**src/rtl/cache_pkg.sv**
```systemverilog
// Shared constants and FSM state encoding for the cache line-fill controller.
package cache_pkg;

   localparam int unsigned DATA_WIDTH  = 8;
   localparam int unsigned ADDR_BITS   = 15;
   localparam int unsigned OFFSET_BITS = 5;
   localparam int unsigned BANK_BITS   = 2;
   localparam int unsigned LINE_BYTES  = 32;
   localparam int unsigned NUM_BANKS   = 4;

   typedef enum logic [1:0] {
      IDLE,
      READ,
      WRITE,
      DONE
   } fill_state_e;

endpackage

```
**src/rtl/cache_fill_ctrl_if.sv**
```systemverilog
// External SRAM read port of the fill controller: request/address out, ack/data back.
interface cache_fill_ctrl_if #(
   parameter int unsigned ADDR_BITS  = 15,
   parameter int unsigned DATA_WIDTH = 8
) ();

   logic                  sram_rd_o;
   logic [ADDR_BITS-1:0]  sram_addr_o;
   logic                  sram_ack_i;
   logic [DATA_WIDTH-1:0] sram_data_i;

   modport master (
      output sram_rd_o,
      output sram_addr_o,
      input  sram_ack_i,
      input  sram_data_i
   );

   modport slave (
      input  sram_rd_o,
      input  sram_addr_o,
      output sram_ack_i,
      output sram_data_i
   );

endinterface

```
**src/rtl/cache_fill_fsm.sv**
```systemverilog
// Fill sequencer: state register, byte offset counter and ack watchdog.
// Build macro CACHE_FILL_TIMEOUT_EN enables the watchdog abort out of READ.
module cache_fill_fsm #(
   parameter int unsigned OFFSET_BITS    = 5,
   parameter int unsigned TIMEOUT_CYCLES = 255
) (
   input  logic                    clk_i,
   input  logic                    reset_i,
   input  logic                    fill_req,
   input  logic                    ack,
   output cache_pkg::fill_state_e  state_q,
   output cache_pkg::fill_state_e  state_d,
   output logic [OFFSET_BITS-1:0]  offset_q,
   output logic [OFFSET_BITS-1:0]  offset_d,
   output logic                    timeout
);

   import cache_pkg::*;

   logic wd_expired;

`ifdef CACHE_FILL_TIMEOUT_EN
   logic [7:0] wait_q;

   // Held at zero outside READ, so every entry into READ starts a fresh count.
   always_ff @(posedge clk_i) begin
      if (!reset_i) begin
         wait_q <= '0;
      end else if (state_q != READ) begin
         wait_q <= '0;
      end else if (!ack) begin
         wait_q <= wait_q + 8'd1;
      end
   end

   assign wd_expired = (wait_q == 8'(TIMEOUT_CYCLES - 1));
`else
   logic unused_timeout_cfg;

   assign unused_timeout_cfg = (TIMEOUT_CYCLES == 0);
   assign wd_expired         = 1'b0;
`endif

   always_ff @(posedge clk_i) begin
      if (!reset_i) begin
         state_q  <= IDLE;
         offset_q <= '0;
      end else begin
         state_q  <= state_d;
         offset_q <= offset_d;
      end
   end

   always_comb begin
      state_d  = state_q;
      offset_d = offset_q;
      timeout  = 1'b0;
      case (state_q)
         IDLE: begin
            if (fill_req) begin
               state_d  = READ;
               offset_d = '0;
            end
         end
         READ: begin
            if (ack) begin
               state_d = WRITE;
            end else if (wd_expired) begin
               state_d = IDLE;
               timeout = 1'b1;
            end
         end
         WRITE: begin
            if (offset_q == '1) begin
               state_d = DONE;
            end else begin
               state_d  = READ;
               offset_d = offset_q + OFFSET_BITS'(1);
            end
         end
         DONE:    state_d = IDLE;
         default: state_d = IDLE;
      endcase
   end

endmodule

```
**src/rtl/cache_fill_ctrl.sv**
```systemverilog
// Cache line-fill controller: copies one 32-byte line from SRAM into a cache bank.
// Build macro CACHE_FILL_TIMEOUT_EN enables the SRAM ack watchdog (fill_err_o).
module cache_fill_ctrl #(
   parameter int unsigned DATA_WIDTH     = cache_pkg::DATA_WIDTH,
   parameter int unsigned ADDR_BITS      = cache_pkg::ADDR_BITS,
   parameter int unsigned OFFSET_BITS    = cache_pkg::OFFSET_BITS,
   parameter int unsigned BANK_BITS      = cache_pkg::BANK_BITS,
   parameter int unsigned TIMEOUT_CYCLES = 255
) (
   input  logic                              clk_i,
   input  logic                              reset_i,
   input  logic                              fill_req_i,
   input  logic [ADDR_BITS-OFFSET_BITS-1:0]  fill_line_i,
   output logic                              fill_busy_o,
   output logic                              fill_done_o,
   output logic                              fill_err_o,
   output logic [(2**BANK_BITS)-1:0]         bank_valid_o,
   cache_fill_ctrl_if.master                 sram,
   output logic [OFFSET_BITS-1:0]            write_address,
   output logic [DATA_WIDTH-1:0]             write_data,
   output logic [BANK_BITS-1:0]              bank_i_select,
   output logic                              bank_enable
);

   import cache_pkg::*;

   localparam int unsigned LINE_BITS = ADDR_BITS - OFFSET_BITS;

   fill_state_e            state_q;
   fill_state_e            state_d;
   logic [OFFSET_BITS-1:0] offset_q;
   logic [OFFSET_BITS-1:0] offset_d;
   logic                   timeout;
   logic [LINE_BITS-1:0]   line_q;
   logic                   start;
   logic                   take;

   cache_fill_fsm #(
      .OFFSET_BITS    (OFFSET_BITS),
      .TIMEOUT_CYCLES (TIMEOUT_CYCLES)
   ) u_fsm (
      .clk_i    (clk_i),
      .reset_i  (reset_i),
      .fill_req (fill_req_i),
      .ack      (sram.sram_ack_i),
      .state_q  (state_q),
      .state_d  (state_d),
      .offset_q (offset_q),
      .offset_d (offset_d),
      .timeout  (timeout)
   );

   assign start = (state_q == IDLE) && fill_req_i;
   assign take  = (state_q == READ) && sram.sram_ack_i;

   // Outputs are registered from the next state so they line up with the state register.
   always_ff @(posedge clk_i) begin
      if (!reset_i) begin
         fill_busy_o      <= 1'b0;
         fill_done_o      <= 1'b0;
         fill_err_o       <= 1'b0;
         bank_valid_o     <= '0;
         sram.sram_rd_o   <= 1'b0;
         sram.sram_addr_o <= '0;
         write_address    <= '0;
         write_data       <= '0;
         bank_i_select    <= '0;
         bank_enable      <= 1'b0;
         line_q           <= '0;
      end else begin
         fill_busy_o    <= (state_d != IDLE);
         fill_done_o    <= (state_d == DONE);
         fill_err_o     <= timeout;
         sram.sram_rd_o <= (state_d == READ);
         bank_enable    <= take;

         if (start) begin
            line_q                                  <= fill_line_i;
            bank_i_select                           <= fill_line_i[BANK_BITS-1:0];
            bank_valid_o[fill_line_i[BANK_BITS-1:0]] <= 1'b0;
            sram.sram_addr_o                        <= {fill_line_i, offset_d};
         end else if (state_d == READ) begin
            sram.sram_addr_o <= {line_q, offset_d};
         end

         if (state_d == DONE) begin
            bank_valid_o[bank_i_select] <= 1'b1;
         end

         if (take) begin
            write_data    <= sram.sram_data_i;
            write_address <= offset_q;
         end
      end
   end

endmodule

```
**src/flat_wrapper.sv**
```systemverilog
// flat-port wrapper written by rule: the top's interface ports become plain ports
module cache_fill_ctrl_flat import cache_pkg::*;
#(
   parameter int unsigned DATA_WIDTH     = cache_pkg::DATA_WIDTH,
   parameter int unsigned ADDR_BITS      = cache_pkg::ADDR_BITS,
   parameter int unsigned OFFSET_BITS    = cache_pkg::OFFSET_BITS,
   parameter int unsigned BANK_BITS      = cache_pkg::BANK_BITS,
   parameter int unsigned TIMEOUT_CYCLES = 255
)
  (clk_i, reset_i, fill_req_i, fill_line_i, fill_busy_o, fill_done_o, fill_err_o, bank_valid_o, write_address, write_data, bank_i_select, bank_enable, sram_sram_rd_o, sram_sram_addr_o, sram_sram_ack_i, sram_sram_data_i);
  cache_fill_ctrl_if #(.ADDR_BITS(ADDR_BITS), .DATA_WIDTH(DATA_WIDTH)) sram_i ();
  input  logic clk_i;
  input  logic reset_i;
  input  logic fill_req_i;
  input  logic [ADDR_BITS-OFFSET_BITS-1:0] fill_line_i;
  output logic fill_busy_o;
  output logic fill_done_o;
  output logic fill_err_o;
  output logic [(2**BANK_BITS)-1:0] bank_valid_o;
  output logic [OFFSET_BITS-1:0] write_address;
  output logic [DATA_WIDTH-1:0] write_data;
  output logic [BANK_BITS-1:0] bank_i_select;
  output logic bank_enable;
  output wire logic [$bits(sram_i.sram_rd_o)-1:0] sram_sram_rd_o;
  output wire logic [$bits(sram_i.sram_addr_o)-1:0] sram_sram_addr_o;
  input wire logic [$bits(sram_i.sram_ack_i)-1:0] sram_sram_ack_i;
  input wire logic [$bits(sram_i.sram_data_i)-1:0] sram_sram_data_i;
  assign sram_sram_rd_o = sram_i.sram_rd_o;
  assign sram_sram_addr_o = sram_i.sram_addr_o;
  assign sram_i.sram_ack_i = sram_sram_ack_i;
  assign sram_i.sram_data_i = sram_sram_data_i;
  cache_fill_ctrl #(.DATA_WIDTH(DATA_WIDTH), .ADDR_BITS(ADDR_BITS), .OFFSET_BITS(OFFSET_BITS), .BANK_BITS(BANK_BITS), .TIMEOUT_CYCLES(TIMEOUT_CYCLES)) u_core (.clk_i(clk_i), .reset_i(reset_i), .fill_req_i(fill_req_i), .fill_line_i(fill_line_i), .fill_busy_o(fill_busy_o), .fill_done_o(fill_done_o), .fill_err_o(fill_err_o), .bank_valid_o(bank_valid_o), .sram(sram_i), .write_address(write_address), .write_data(write_data), .bank_i_select(bank_i_select), .bank_enable(bank_enable));
endmodule
```
**config.mk**
```make
export PLATFORM = ihp-sg13g2
export DESIGN_NAME = cache_fill_ctrl_flat
export DESIGN_NICKNAME = d
export VERILOG_FILES = /design/src/rtl/cache_pkg.sv /design/src/rtl/cache_fill_ctrl_if.sv /design/src/rtl/cache_fill_fsm.sv /design/src/rtl/cache_fill_ctrl.sv /design/src/flat_wrapper.sv
export SDC_FILE = /design/constraint.sdc
export NUM_CORES = 1
export LEC_CHECK = 0
export ABC_AREA = 1
export BUFFER_PORTS_ARGS = -buffer_cell sg13g2_buf_2
export CORE_MARGIN = 20
export CORE_UTILIZATION = 54
export CTS_BUF_LIST = sg13g2_buf_16
export CTS_CLUSTER_SIZE = 7
export DETAILED_ROUTE_END_ITERATION = 12
export PLACE_DENSITY = 0.81
export SKIP_LAST_GASP = 1
export SLEW_MARGIN = 5
export SYNTH_ARGS = -nofsm -noshare
export SYNTH_HDL_FRONTEND = slang
export SYNTH_SLANG_ARGS = --single-unit
export TNS_END_PERCENT = 1
```
**constraint.sdc**
```tcl
create_clock -name clk_i -period 3.1 [get_ports clk_i]
set_clock_uncertainty 0.05 [all_clocks]
set_input_delay 0.155 -clock clk_i [delete_from_list [all_inputs] [get_ports clk_i]]
set_output_delay 0.155 -clock clk_i [all_outputs]
set_load 0.05 [all_outputs]
```
==> metrics.md, run 1 <==
| Metric | Value |
|---|---|
| Yosys synthesis warning count | `1` |
| Hold Crit Depth | `3` |
| Fillers | `354` |
| Register bit total from synthesis | `53` |
| Syn-to-layout area delta | `28.1%` |
| Outcome | `finished, final reports clean` |
| IO buf count | `59` |
| Worst r2r path cells | `7` |
| Via count | `1968` |
| Hpwl dp | `6.93 mm` |
| Metal2 wire length | `5.01 mm` |
| Setup violators final | `0` |
| Net switching power figure | `339 uW` |
| Layout Nets | `431` |
| Die footprint | `17400 sq um` |
| Syn avg cell area | `15.9 sq um` |
| Die Y | `132 um` |
| Cell area after synthesis | `4570 sq um` |
| Seq/Total Area, Yosys | `56.9%` |
| Root buf cell | `buf_16` |
| Pwr dens | `310 nW/um^2` |
| Slowest library cell on the worst path | `nand3_1` |
| Initial DRC Count | `93` |
| Clk network pwr share | `33.9%` |
| Worst hold slack | `105 ps` |
| Leak | `174 nW` |
| Setup crit end kind | `flip-flop` |
| Final period utilization | `46.1%` |
| Core region area | `7970 sq um` |
| Drt pass-1 iters | `4` |
| Rows | `23` |
| CP startpoint kind | `flip-flop` |
| Cell Area, Placed | `5420 sq um` |
| CTS Buf Count | `9` |
| Cell variety after synth | `24` |
| Placer congestion estimate | `0.510` |
| Critical path data required time | `3100 ps` |
| Initial Utilization | `57.3%` |
| Final worst path period need | `1430 ps` |
| GRT Residual Overflow | `0` |
| Sequential power share | `54.9%` |
| DR WL Metal3 | `3.31 mm` |
| Max Slew Vio Count | `0` |
| Slowest stage delay, CP | `250 ps` |
| N_diodes | `0` |
| RSZ-0062 raised after global routing | `no` |
| Routed Antenna Nets | `0` |
| Post-cts sizing count | `0` |
| IR Drop Worst-Case VDD | `0.00441 V` |
| GRT Total Usage | `6.87%` |
| Setup Crit Path Kind | `reg -> reg` |
| Switching Fraction | `18.7%` |
| Vias in the first global route | `2111` |
| CP arrival | `1420 ps` |
| Tap cells | `0` |
| Hold crit path type | `in -> reg` |
| H-tree depth | `3` |
| CTS tree | `done` |
| Internal power | `1.48 mW` |
| Global-route wire length before repair | `13.2 mm` |
| Max_cap viols | `0` |
| Share of total power in combinational logic | `11.2%` |
| Final TNS setup | `0 ps` |
| Routed length per instance | `20.6 um` |
| Worst slew pin tran | `313 ps` |
| Mapped Cells | `288` |
| Largest net degree at the start of global routing | `9` |
| Initial antenna violation count | `0` |
| Vias/cell | `4.80` |
| Share of cells above drive strength 1 | `21.5%` |
| Max-fanout violation count | `0` |
| # hold bufs at CTS | `0` |
| Crit-path cells | `nand2_1 > nor2_2 > nand3_1 > nand2_2 > buf_1 > nand2b_2 > nor2b_1` |
| Uppermost routed layer | `Metal4` |
| Post-CTS Repair Setup Buffers | `0` |
| Die width | `132 um` |
| Clock sink total | `53` |
| Final Cell Area | `5850 sq um` |
| Max clock buf depth | `2` |
| Crit path max fanout | `8` |
| DR WL Metal4 | `130 um` |
| Clock Latency Late Sink | `160 ps` |
| Highest Clock Rate | `700 MHz` |
| Max-slew headroom | `87.5%` |
| Io pins | `61` |
| Fin. Hold Viols | `0` |
| Routed Wire Length | `8.46 mm` |
| Worst-path clk slew | `20 ps` |
| # DRC | `0` |
-- logic make-up after synthesis --
kind of cell           Yosys count  synth area share, %
AND/OR/NAND/NOR                146                 27.3
flip-flops                      53                 56.9
buffers and inverters           48                 7.59
AO/OA/AOI/OAI                   39                 7.95
other                            2                0.318
-- flip-flops by register name, indices dropped and copies added, names as in the netlist --
signal	flops
u_core.fill_done_o	1
u_core.fill_busy_o	1
u_core.sram.sram_rd_o	1
u_core.sram.sram_addr_o	15
u_core.bank_enable	1
u_core.bank_valid_o	4
u_core.bank_i_select	1
u_core.write_address	5
u_core.write_data	8
u_core.line_q	9
u_core.u_fsm.offset_q	5
u_core.u_fsm.state_q	2
-- final cells by class --
| class | count | area, sq um | area share [%] |
|---|---|---|---|
| Timing Repair Buffer | 75 | 651 | 11.1 |
| Inverter | 31 | 174 | 2.98 |
| Sequential cell | 53 | 2600 | 44.4 |
| Clock inverter | 3 | 16.3 | 0.279 |
| Clock buffer | 9 | 408 | 6.98 |
| Multi-Input combinational cell | 185 | 1610 | 27.5 |
| Tie cell | 54 | 392 | 6.70 |
-- critical path: cells and delay by family (launching register included) --
kind | cells | cell delay (ps)
buffers and inverters | 1 | 230
flip-flops | 1 | 220
AND/OR/NAND/NOR | 6 | 800
-- final timing paths --
kind	start	slack, ps	endpoint
hold reg to reg	u_core.bank_valid_o[1]$_SDFF_PN0_	250	u_core.bank_valid_o[1]$_SDFF_PN0_
hold / removal	sram_sram_data_i[0]	110	u_core.write_data[0]$_SDFFE_PN0P_
setup / recovery	u_core.u_fsm.offset_q[0]$_SDFF_PN0_	1670	u_core.sram.sram_addr_o[14]$_SDFFE_PN0P_
setup reg to reg	u_core.u_fsm.offset_q[0]$_SDFF_PN0_	1670	u_core.sram.sram_addr_o[14]$_SDFFE_PN0P_
-- layout by cell type (no fill, tap or decap) --
cell,n
and2_1,3
dfrbpq_1,53
nor2b_1,9
a21oi_2,1
buf_16,9
nand3_1,18
a22oi_1,2
inv_4,1
nor3_2,1
nand2_1,42
o21ai_1,18
tiehi,53
nor2_1,39
inv_1,33
buf_1,16
nand2b_1,16
or2_1,1
nor2_2,2
nand2_2,7
tielo,1
buf_2,59
a21oi_1,18
nand2b_2,8
-- synth_stat cells --
cell      number  area, sq um
or2_1          1         9.07
inv_1         30          163
inv_4          1         10.9
buf_8          2         47.2
nor2_2         2         21.8
a21oi_1       18          163
nand2b_1      16          145
buf_2          5         45.4
dfrbpq_1      53         2600
tielo          1         7.26
nand2_2        7         76.2
o21ai_1       18          163
nand2_1       42          305
nand3_1       18          163
nor3_2         1         16.3
nor2_1        39          283
buf_1          9         65.3
buf_4          1         14.5
nand2b_2       8          116
a21oi_2        1         14.5
nor2b_1        9         81.6
a22oi_1        2         21.7
tiehi          1         7.26
and2_1         3         27.2
-- per-stage QoR --
stage	std cells	power, mW	util [%]	worst slack (ps)
2_1_floorplan	340	1.15	-	2100
3_3_place_gp	398	1.20	68.0	1750
3_5_place_dp	398	1.21	68.0	1680
4_1_cts	410	1.82	73.3	1670
5_1_grt	410	1.87	73.3	1560
6_report	410	1.81	73.3	1670
-- metal layers --
| layer | vias up | global-route usage [%] |
|---|---|---|
| Metal5 | - | 0 |
| Metal4 | 0 | 0 |
| Metal3 | 22 | 10.3 |
| Metal2 | 828 | 18.3 |
| Metal1 | 1118 | - |
-- power by group through the flow --
| stage | sequential, mW | clock [mW] | combinational [mW] |
|---|---|---|---|
| after global routing | 1.00 | 0.646 | 0.220 |
| after global placement | 1.00 | 0 | 0.198 |
| after CTS | 0.998 | 0.624 | 0.203 |
| after floorplan | 1.05 | 0 | 0.100 |
| after detailed placement | 1.00 | 0 | 0.202 |
| final | 0.997 | 0.615 | 0.203 |
Note: power is estimated with default switching activity, not from simulation.
==> run 2: changes to the inputs <==
==> constraint.sdc (replaced) <==
create_clock -name clk_i -period 1.4 [get_ports clk_i]
set_clock_uncertainty 0.05 [all_clocks]
set_input_delay 0.07 -clock clk_i [delete_from_list [all_inputs] [get_ports clk_i]]
set_output_delay 0.07 -clock clk_i [all_outputs]
set_load 0.05 [all_outputs]
==> run 2 against run 1 <==
  * Worst setup slack got worse by 1500 ps
  * Total power rose by 120%
  * First-iteration DRC count fell by 4.3%
  * Count of clock-buffer cells in the layout did not move
  * Utilization up 0.41 points
  * Fmax grew 14%
  * Sequential power rose by 120%
  * Via count up 2.2%
  * Global-route usage is 0.058 points higher
  * Critical path depth rose by 1
  * Worst hold slack lost 84 ps
  * Critical endpoint is now u_core.sram.sram_addr_o[8]$_SDFFE_PN0P_
==> metrics.md, run 2 (synthesis results as in run 1) <==
| Metric | Value |
|---|---|
| Post-cts sizing count | `0 (unchanged)` |
| RSZ-0062 raised after global routing | `no` |
| Drt pass-1 iters | `4 (unchanged)` |
| Capturing point of the worst reg2reg path | `u_core.sram.sram_addr_o[8]$_SDFFE_PN0P_` |
| Setup crit end kind | `flip-flop` |
| Fillers | `364 (+2.8%)` |
| Max Slew Vio Count | `0 (unchanged)` |
| Critical path data required time | `1380 ps (-1720 ps)` |
| Outcome | `finished, final reports clean` |
| Reg-to-reg slack, setup | `150 ps (-1520 ps)` |
| CTS tree | `done` |
| Final worst path period need | `1250 ps (-177 ps)` |
| Largest net degree at the start of global routing | `9 (unchanged)` |
| Pwr dens | `683 nW/um^2 (+120%)` |
| Final core utilization | `73.8% (+0.41 points)` |
| Syn-to-layout area delta | `28.8%` |
| Layout Nets | `435 (+0.93%)` |
| Leading cell types in the layout, fill and taps excluded | `buf_2 (61), dfrbpq_1 (53), tiehi (53)` |
| Worst-path clk slew | `20 ps (about the same)` |
| Core region area | `7970 sq um (unchanged)` |
| Sequential Area | `2600 sq um (unchanged)` |
| Hold crit path type | `in -> reg` |
| Worst slew pin tran | `295 ps (-18.2 ps)` |
| Crit path max fanout | `7 (-1)` |
| CTS Buf Count | `9 (unchanged)` |
| Io pins | `61 (unchanged)` |
| Clock Latency Late Sink | `160 ps (about the same)` |
| Largest register by flop count | `u_core.sram.sram_addr_o` |
| Final period utilization | `89.5% (+43 points)` |
| Vias in the first global route | `2070 (-1.9%)` |
| # hold bufs at CTS | `0 (unchanged)` |
| Hold Crit Depth | `3 (unchanged)` |
| Die width | `132 um (unchanged)` |
| Die Y | `132 um (unchanged)` |
| Routed Antenna Nets | `0 (unchanged)` |
| CP arrival | `1240 ps (-180 ps)` |
| N_diodes | `0 (unchanged)` |
| Min-Delay Endpoint | `u_core.write_data[1]$_SDFFE_PN0P_` |
| Hpwl dp | `6.78 mm (-2.2%)` |
| Clock sink total | `53 (unchanged)` |
| Routed length per instance | `20.3 um (-1.8%)` |
| Setup Crit Path Kind | `reg -> reg` |
| R2r startpoint | `u_core.u_fsm.offset_q[0]$_SDFF_PN0_` |
| Setup violators final | `0 (unchanged)` |
| Initial DRC Count | `89 (-4.3%)` |
| Max FFs per register | `15 (unchanged)` |
| Root buf cell | `buf_16` |
| Global-route wire length before repair | `13.4 mm (+1.5%)` |
| Worst r2r path cells | `8 (+1)` |
| Max-slew headroom | `88.2% (+0.73 points)` |
| GRT Total Usage | `6.93% (+0.058 points)` |
| Post-CTS Repair Setup Buffers | `0 (unchanged)` |
| Max clock buf depth | `2 (unchanged)` |
| GRT Residual Overflow | `0 (unchanged)` |
| Placer congestion estimate | `0.501 (-1.8%)` |
| Max_cap viols | `0 (unchanged)` |
| Fin. Hold Viols | `0 (unchanged)` |
| Leak | `171 nW (-1.7%)` |
| Rows | `23 (unchanged)` |
| Biggest regs | `u_core.sram.sram_addr_o (15), u_core.line_q (9), u_core.write_data (8)` |
| CP startpoint kind | `flip-flop` |
| Via count | `2012 (+2.2%)` |
| Layout Cells excl Fill | `414 (+0.98%)` |
| Commonest non-fill, non-tap cell in the layout | `buf_2` |
| Initial antenna violation count | `0 (unchanged)` |
| Routed Wire Length | `8.39 mm (-0.84%)` |
| IO buf count | `59 (unchanged)` |
| Worst hold slack | `21.5 ps (-83.9 ps)` |
| IR Drop Worst-Case VDD | `0.00706 V (+60%)` |
| Final TNS setup | `0 ps (unchanged)` |
| Die footprint | `17400 sq um (unchanged)` |
| Inst Count DP | `402 (+1.0%)` |
| Initial Utilization | `57.3% (unchanged)` |
| Tap cells | `0 (unchanged)` |
| Vias/cell | `4.86 (+1.2%)` |
| Multi-input logic area | `1610 sq um (unchanged)` |
| # DRC | `0 (unchanged)` |
| Highest Clock Rate | `798 MHz (+14%)` |
| H-tree depth | `3 (unchanged)` |
| Hold path start | `sram_sram_data_i[1]` |
| Max-fanout violation count | `0 (unchanged)` |
| Share of cells above drive strength 1 | `21.7% (+0.28 points)` |
## run 2: critical path, cell delays in order (launching register included)
cell and delay, ps:
dfrbpq_1 230, nand2_1 110, nor2_2 120, nand3_1 130
buf_1 160, buf_1 150, nand3_1 60, nand2_1 60
nor2b_1 60
## run 2: how the worst max path moves through the flow
stage | slack [ps] | to | cells after the start | start
finish | 150 | u_core.sram.sram_addr_o[8]$_SDFFE_PN0P_ | 8 | u_core.u_fsm.offset_q[0]$_SDFF_PN0_
global route | 60 | u_core.sram.sram_addr_o[8]$_SDFFE_PN0P_ | 8 | u_core.u_fsm.offset_q[0]$_SDFF_PN0_
CTS | 150 | u_core.sram.sram_addr_o[8]$_SDFFE_PN0P_ | 8 | u_core.u_fsm.offset_q[0]$_SDFF_PN0_
detailed placement | 160 | u_core.sram.sram_addr_o[8]$_SDFFE_PN0P_ | 8 | u_core.u_fsm.offset_q[0]$_SDFF_PN0_
global placement | 250 | u_core.sram.sram_addr_o[8]$_SDFFE_PN0P_ | 8 | u_core.u_fsm.offset_q[0]$_SDFF_PN0_
floorplan | 400 | u_core.sram.sram_addr_o[10]$_SDFFE_PN0P_ | 7 | u_core.u_fsm.offset_q[0]$_SDFF_PN0_
## run 2: routing by layer
metal	track usage, %	part of all wire, %	vias up	wire length (um)
Metal5	0	0	-	0
Metal4	0	1.6	0	131
Metal3	9.95	40	28	3370
Metal2	18.9	58	847	4880
Metal1	-	-	1137	-
## run 2: cell type report
cell class	instances	share of cell area, %
multi-input combinational	185	27.3
clock inverter	3	0.278
clock buffer	9	6.94
tie	54	6.67
timing repair buffer	79	11.6
inverter	31	2.96
sequential	53	44.2
## run 2: power breakdown
| group | switching (mW) | total (mW) | internal (mW) |
|---|---|---|---|
| registers | 0.0303 | 2.21 | 2.17 |
| clock network | 0.417 | 1.36 | 0.940 |
| logic | 0.295 | 0.452 | 0.157 |
## run 2: through the flow
stage / power, mW / area (sq um) / setup WS [ps]
3_3_place_gp: 2.66 / 5450 / 254
5_1_grt: 4.14 / 5880 / 62.2
4_1_cts: 4.04 / 5880 / 151
2_1_floorplan: 2.55 / 4940 / 401
3_5_place_dp: 2.67 / 5450 / 157
6_report: 4.01 / 5880 / 148
==> run 3: changes to the inputs <==
--- a/config.mk
+++ b/config.mk
@@ -8,14 +8,14 @@
 export ABC_AREA = 1
 export BUFFER_PORTS_ARGS = -buffer_cell sg13g2_buf_2
 export CORE_MARGIN = 20
-export CORE_UTILIZATION = 54
+export CORE_UTILIZATION = 34
 export CTS_BUF_LIST = sg13g2_buf_16
 export CTS_CLUSTER_SIZE = 7
 export DETAILED_ROUTE_END_ITERATION = 12
-export PLACE_DENSITY = 0.81
 export SKIP_LAST_GASP = 1
 export SLEW_MARGIN = 5
 export SYNTH_ARGS = -nofsm -noshare
 export SYNTH_HDL_FRONTEND = slang
+export SYNTH_HIERARCHICAL = 1
 export SYNTH_SLANG_ARGS = --single-unit
 export TNS_END_PERCENT = 1
==> run 3 against run 2 <==
  * First-iteration DRC count decreased by 35%
  * Sequential power increased by 2%
  * Final cell count decreased by 1.4%
  * Flip-flop and latch count increased by 1
  * Highest routed layer unchanged
==> metrics.md, run 3 <==
| Metric | Value |
|---|---|
| Outcome | `finished, final reports clean` |
| IO buf count | `60 (+1.7%)` |
| Max Slew Vio Count | `0 (unchanged)` |
| Synth area leaders | `dfrbpq_1 (59%), o21ai_1 (6.8%), nor2_1 (5.8%)` |
| # DRC | `0 (unchanged)` |
| GRT Residual Overflow | `0 (unchanged)` |
| Syn-to-layout area delta | `29.8%` |
| Crit path max fanout | `6 (-1)` |
| Routed length per instance | `19.7 um (-2.6%)` |
| Largest register by flop count | `u_core/sram.sram_addr_o` |
| Uppermost routed layer | `Metal4` |
| DR WL Metal3 | `3.81 mm (+13%)` |
| CP most frequent cell | `nand2_1` |
| Initial Utilization | `35.8% (-21 points)` |
| Layout Cells excl Fill | `408 (-1.4%)` |
| Max-slew headroom | `90.1% (+1.8 points)` |
| Initial antenna violation count | `0 (unchanged)` |
| Syn avg cell area | `16.1 sq um (+1.5%)` |
| Fin. Hold Viols | `0 (unchanged)` |
| Clock sink total | `54 (+1.9%)` |
| Max FFs per register | `15 (unchanged)` |
| Die width | `155 um (+18%)` |
| Root buf cell | `buf_16` |
| Top cell type's share of synthesized area | `58.7% (+1.8 points)` |
| CTS Buf Count | `9 (unchanged)` |
| Clock Latency Late Sink | `160 ps (about the same)` |
| Pwr Total | `4.05 mW (+0.82%)` |
| Drt pass-1 iters | `4 (unchanged)` |
| Routed Antenna Nets | `0 (unchanged)` |
| Mapped Cells | `280 (-2.8%)` |
| Biggest regs | `u_core/sram.sram_addr_o (15), u_core/line_q (9), u_core/write_data (8)` |
| Hold Crit Depth | `3 (unchanged)` |
| Vias/cell | `4.79 (-1.4%)` |
| Worst r2r path cells | `10 (+2)` |
| N_diodes | `0 (unchanged)` |
| Via count | `1955 (-2.8%)` |
| Routed Wire Length | `8.05 mm (-4.0%)` |
| Cell variety after synth | `24 (unchanged)` |
| Slowest stage delay, CP | `180 ps (-50 ps)` |
| Die Y | `155 um (+18%)` |
| Metal2 wire length | `4.19 mm (-14%)` |
| Reg-to-reg slack, setup | `80 ps (-60 ps)` |
| Register bit total from synthesis | `54 (+1.9%)` |
| Highest Clock Rate | `760 MHz (-4.8%)` |
| Cell area after synthesis | `4510 sq um (-1.3%)` |
| Crit-path cells | `buf_1 > nand2_2 > nand2_1 > inv_1 > nand2_1 > nand2_1 > nand2_2 > buf_1 > nor2_1 > nor3_1` |
| H-tree depth | `3 (unchanged)` |
| Inst Count DP | `396 (-1.5%)` |
| DR WL Metal4 | `47 um (-64%)` |
| Yosys synthesis warning count | `5 (+4)` |
| Setup Crit Path Kind | `reg -> reg` |
| Final worst path period need | `1320 ps (+63.6 ps)` |
| CP arrival | `1290 ps (+50 ps)` |
| Die footprint | `24100 sq um (+38%)` |
| Final Cell Area | `5850 sq um (-0.46%)` |
| Initial DRC Count | `58 (-35%)` |
| Global-route wire length before repair | `12.4 mm (-8.0%)` |
| Tap cells | `0 (unchanged)` |
| Final period utilization | `94.0% (+4.5 points)` |
| RSZ-0062 raised after global routing | `yes` |
| Hold crit path type | `in -> reg` |
| Seq/Total Area, Yosys | `58.7% (+1.8 points)` |
| Placer congestion estimate | `0.513 (+2.5%)` |
| Max-fanout violation count | `0 (unchanged)` |
| Worst-path clk slew | `20 ps (about the same)` |
| CTS tree | `done` |
| Top-count cell post-synth | `dfrbpq_1` |
| Leading cell types in the layout, fill and taps excluded | `buf_2 (62), dfrbpq_1 (54), tiehi (54)` |
| Share of cells above drive strength 1 | `20.6% (-1.2 points)` |
| Synth cell count leaders | `dfrbpq_1 (54), inv_1 (36), nor2_1 (36), o21ai_1 (34), a21oi_1 (28)` |
| CP startpoint kind | `flip-flop` |
| Setup crit end kind | `flip-flop` |
| Cell Area, Placed | `5410 sq um (-0.73%)` |
| Commonest non-fill, non-tap cell in the layout | `buf_2` |
| Critical path data required time | `1370 ps (about the same)` |
| Layout Nets | `430 (-1.1%)` |
| Largest net degree at the start of global routing | `9 (unchanged)` |
| Max_cap viols | `0 (unchanged)` |
| Io pins | `61 (unchanged)` |
| IR Drop Worst-Case VDD | `0.00575 V (-19%)` |
| Main synth FF type | `dfrbpq_1` |
| Vias in the first global route | `2058 (-0.58%)` |
| Worst slew pin tran | `249 ps (-46.2 ps)` |
| Pwr dens | `692 nW/um^2 (+1.3%)` |
| Rows | `29 (+26%)` |
| Slowest library cell on the worst path | `dfrbpq_1` |
| Core region area | `12600 sq um (+58%)` |
| GRT Total Usage | `4.59% (-2.3 points)` |
| Setup violators final | `0 (unchanged)` |
| Final TNS setup | `0 ps (unchanged)` |
| Hpwl dp | `6.52 mm (-3.8%)` |
| Leading area contributor after synthesis | `dfrbpq_1` |
| Leak | `448 nW (+160%)` |
| Max clock buf depth | `2 (unchanged)` |
run 3: worst max-delay path: cells and delay by family, from the launching register on:
| kind | cells | cell delay (ps) |
|---|---|---|
| buf+inv | 3 | 360 |
| flops | 1 | 180 |
| simple gates | 7 | 580 |
run 3: where the power goes:
group / switching [mW] / internal [mW]
registers: 0.0318 / 2.22
clock network: 0.435 / 0.938
logic: 0.300 / 0.126
run 3: worst paths after layout:
| path | startpoint | end |
|---|---|---|
| worst max-delay path | u_core/u_fsm/state_q[1]$_SDFF_PN0_ | u_core/sram.sram_addr_o[1]$_SDFFE_PN0P_ |
| worst min-delay path | reset_i | u_core/sram.sram_addr_o[13]$_SDFFE_PN0P_ |
| worst max register to register | u_core/u_fsm/state_q[1]$_SDFF_PN0_ | u_core/sram.sram_addr_o[1]$_SDFFE_PN0P_ |
| worst min register to register | u_core/write_address[2]$_SDFFE_PN0P_ | u_core/write_address[2]$_SDFFE_PN0P_ |
run 3: layout make-up:
class	count	area, sq um
Tie cell	55	399
Multi-Input combinational cell	169	1470
Fill cell	762	6720
Clock buffer	9	408
Timing Repair Buffer	81	708
Inverter	38	214
Clock inverter	2	10.9
Sequential cell	54	2650
run 3: timing repair:
action	CTS	global route
setup buffers	0	1
gates resized for setup	0	4
setup endpoints to repair	0	12
hold buffers	0	0
run 3: per-stage QoR:
step	util, %	hold slack [ps]	setup WS (ps)
after floorplan	-	150	110
after global placement	43.1	224	99.6
after detailed placement	43.1	228	77.6
after CTS	46.4	58.1	56.0
after global routing	46.5	65.7	-40.7
final	46.5	69.4	83.9
run 3: cells by family (layout without fill, tap and decap cells):
family / after synthesis / count (layout) / share of synthesized area (%)
and+or+nand+nor: 107 / 107 / 20.0
AOI/OAI and AO/OA: 62 / 62 / 12.5
DFF: 54 / 54 / 58.7
buffers and inverters: 54 / 130 / 8.29
other: 3 / 55 / 0.483
run 3: routing by layer:
metal   vias up  global-route usage (%)
Metal3        8                    7.87
Metal5        -                       0
Metal4        0                       0
Metal1     1141                       -
Metal2      806                    10.8
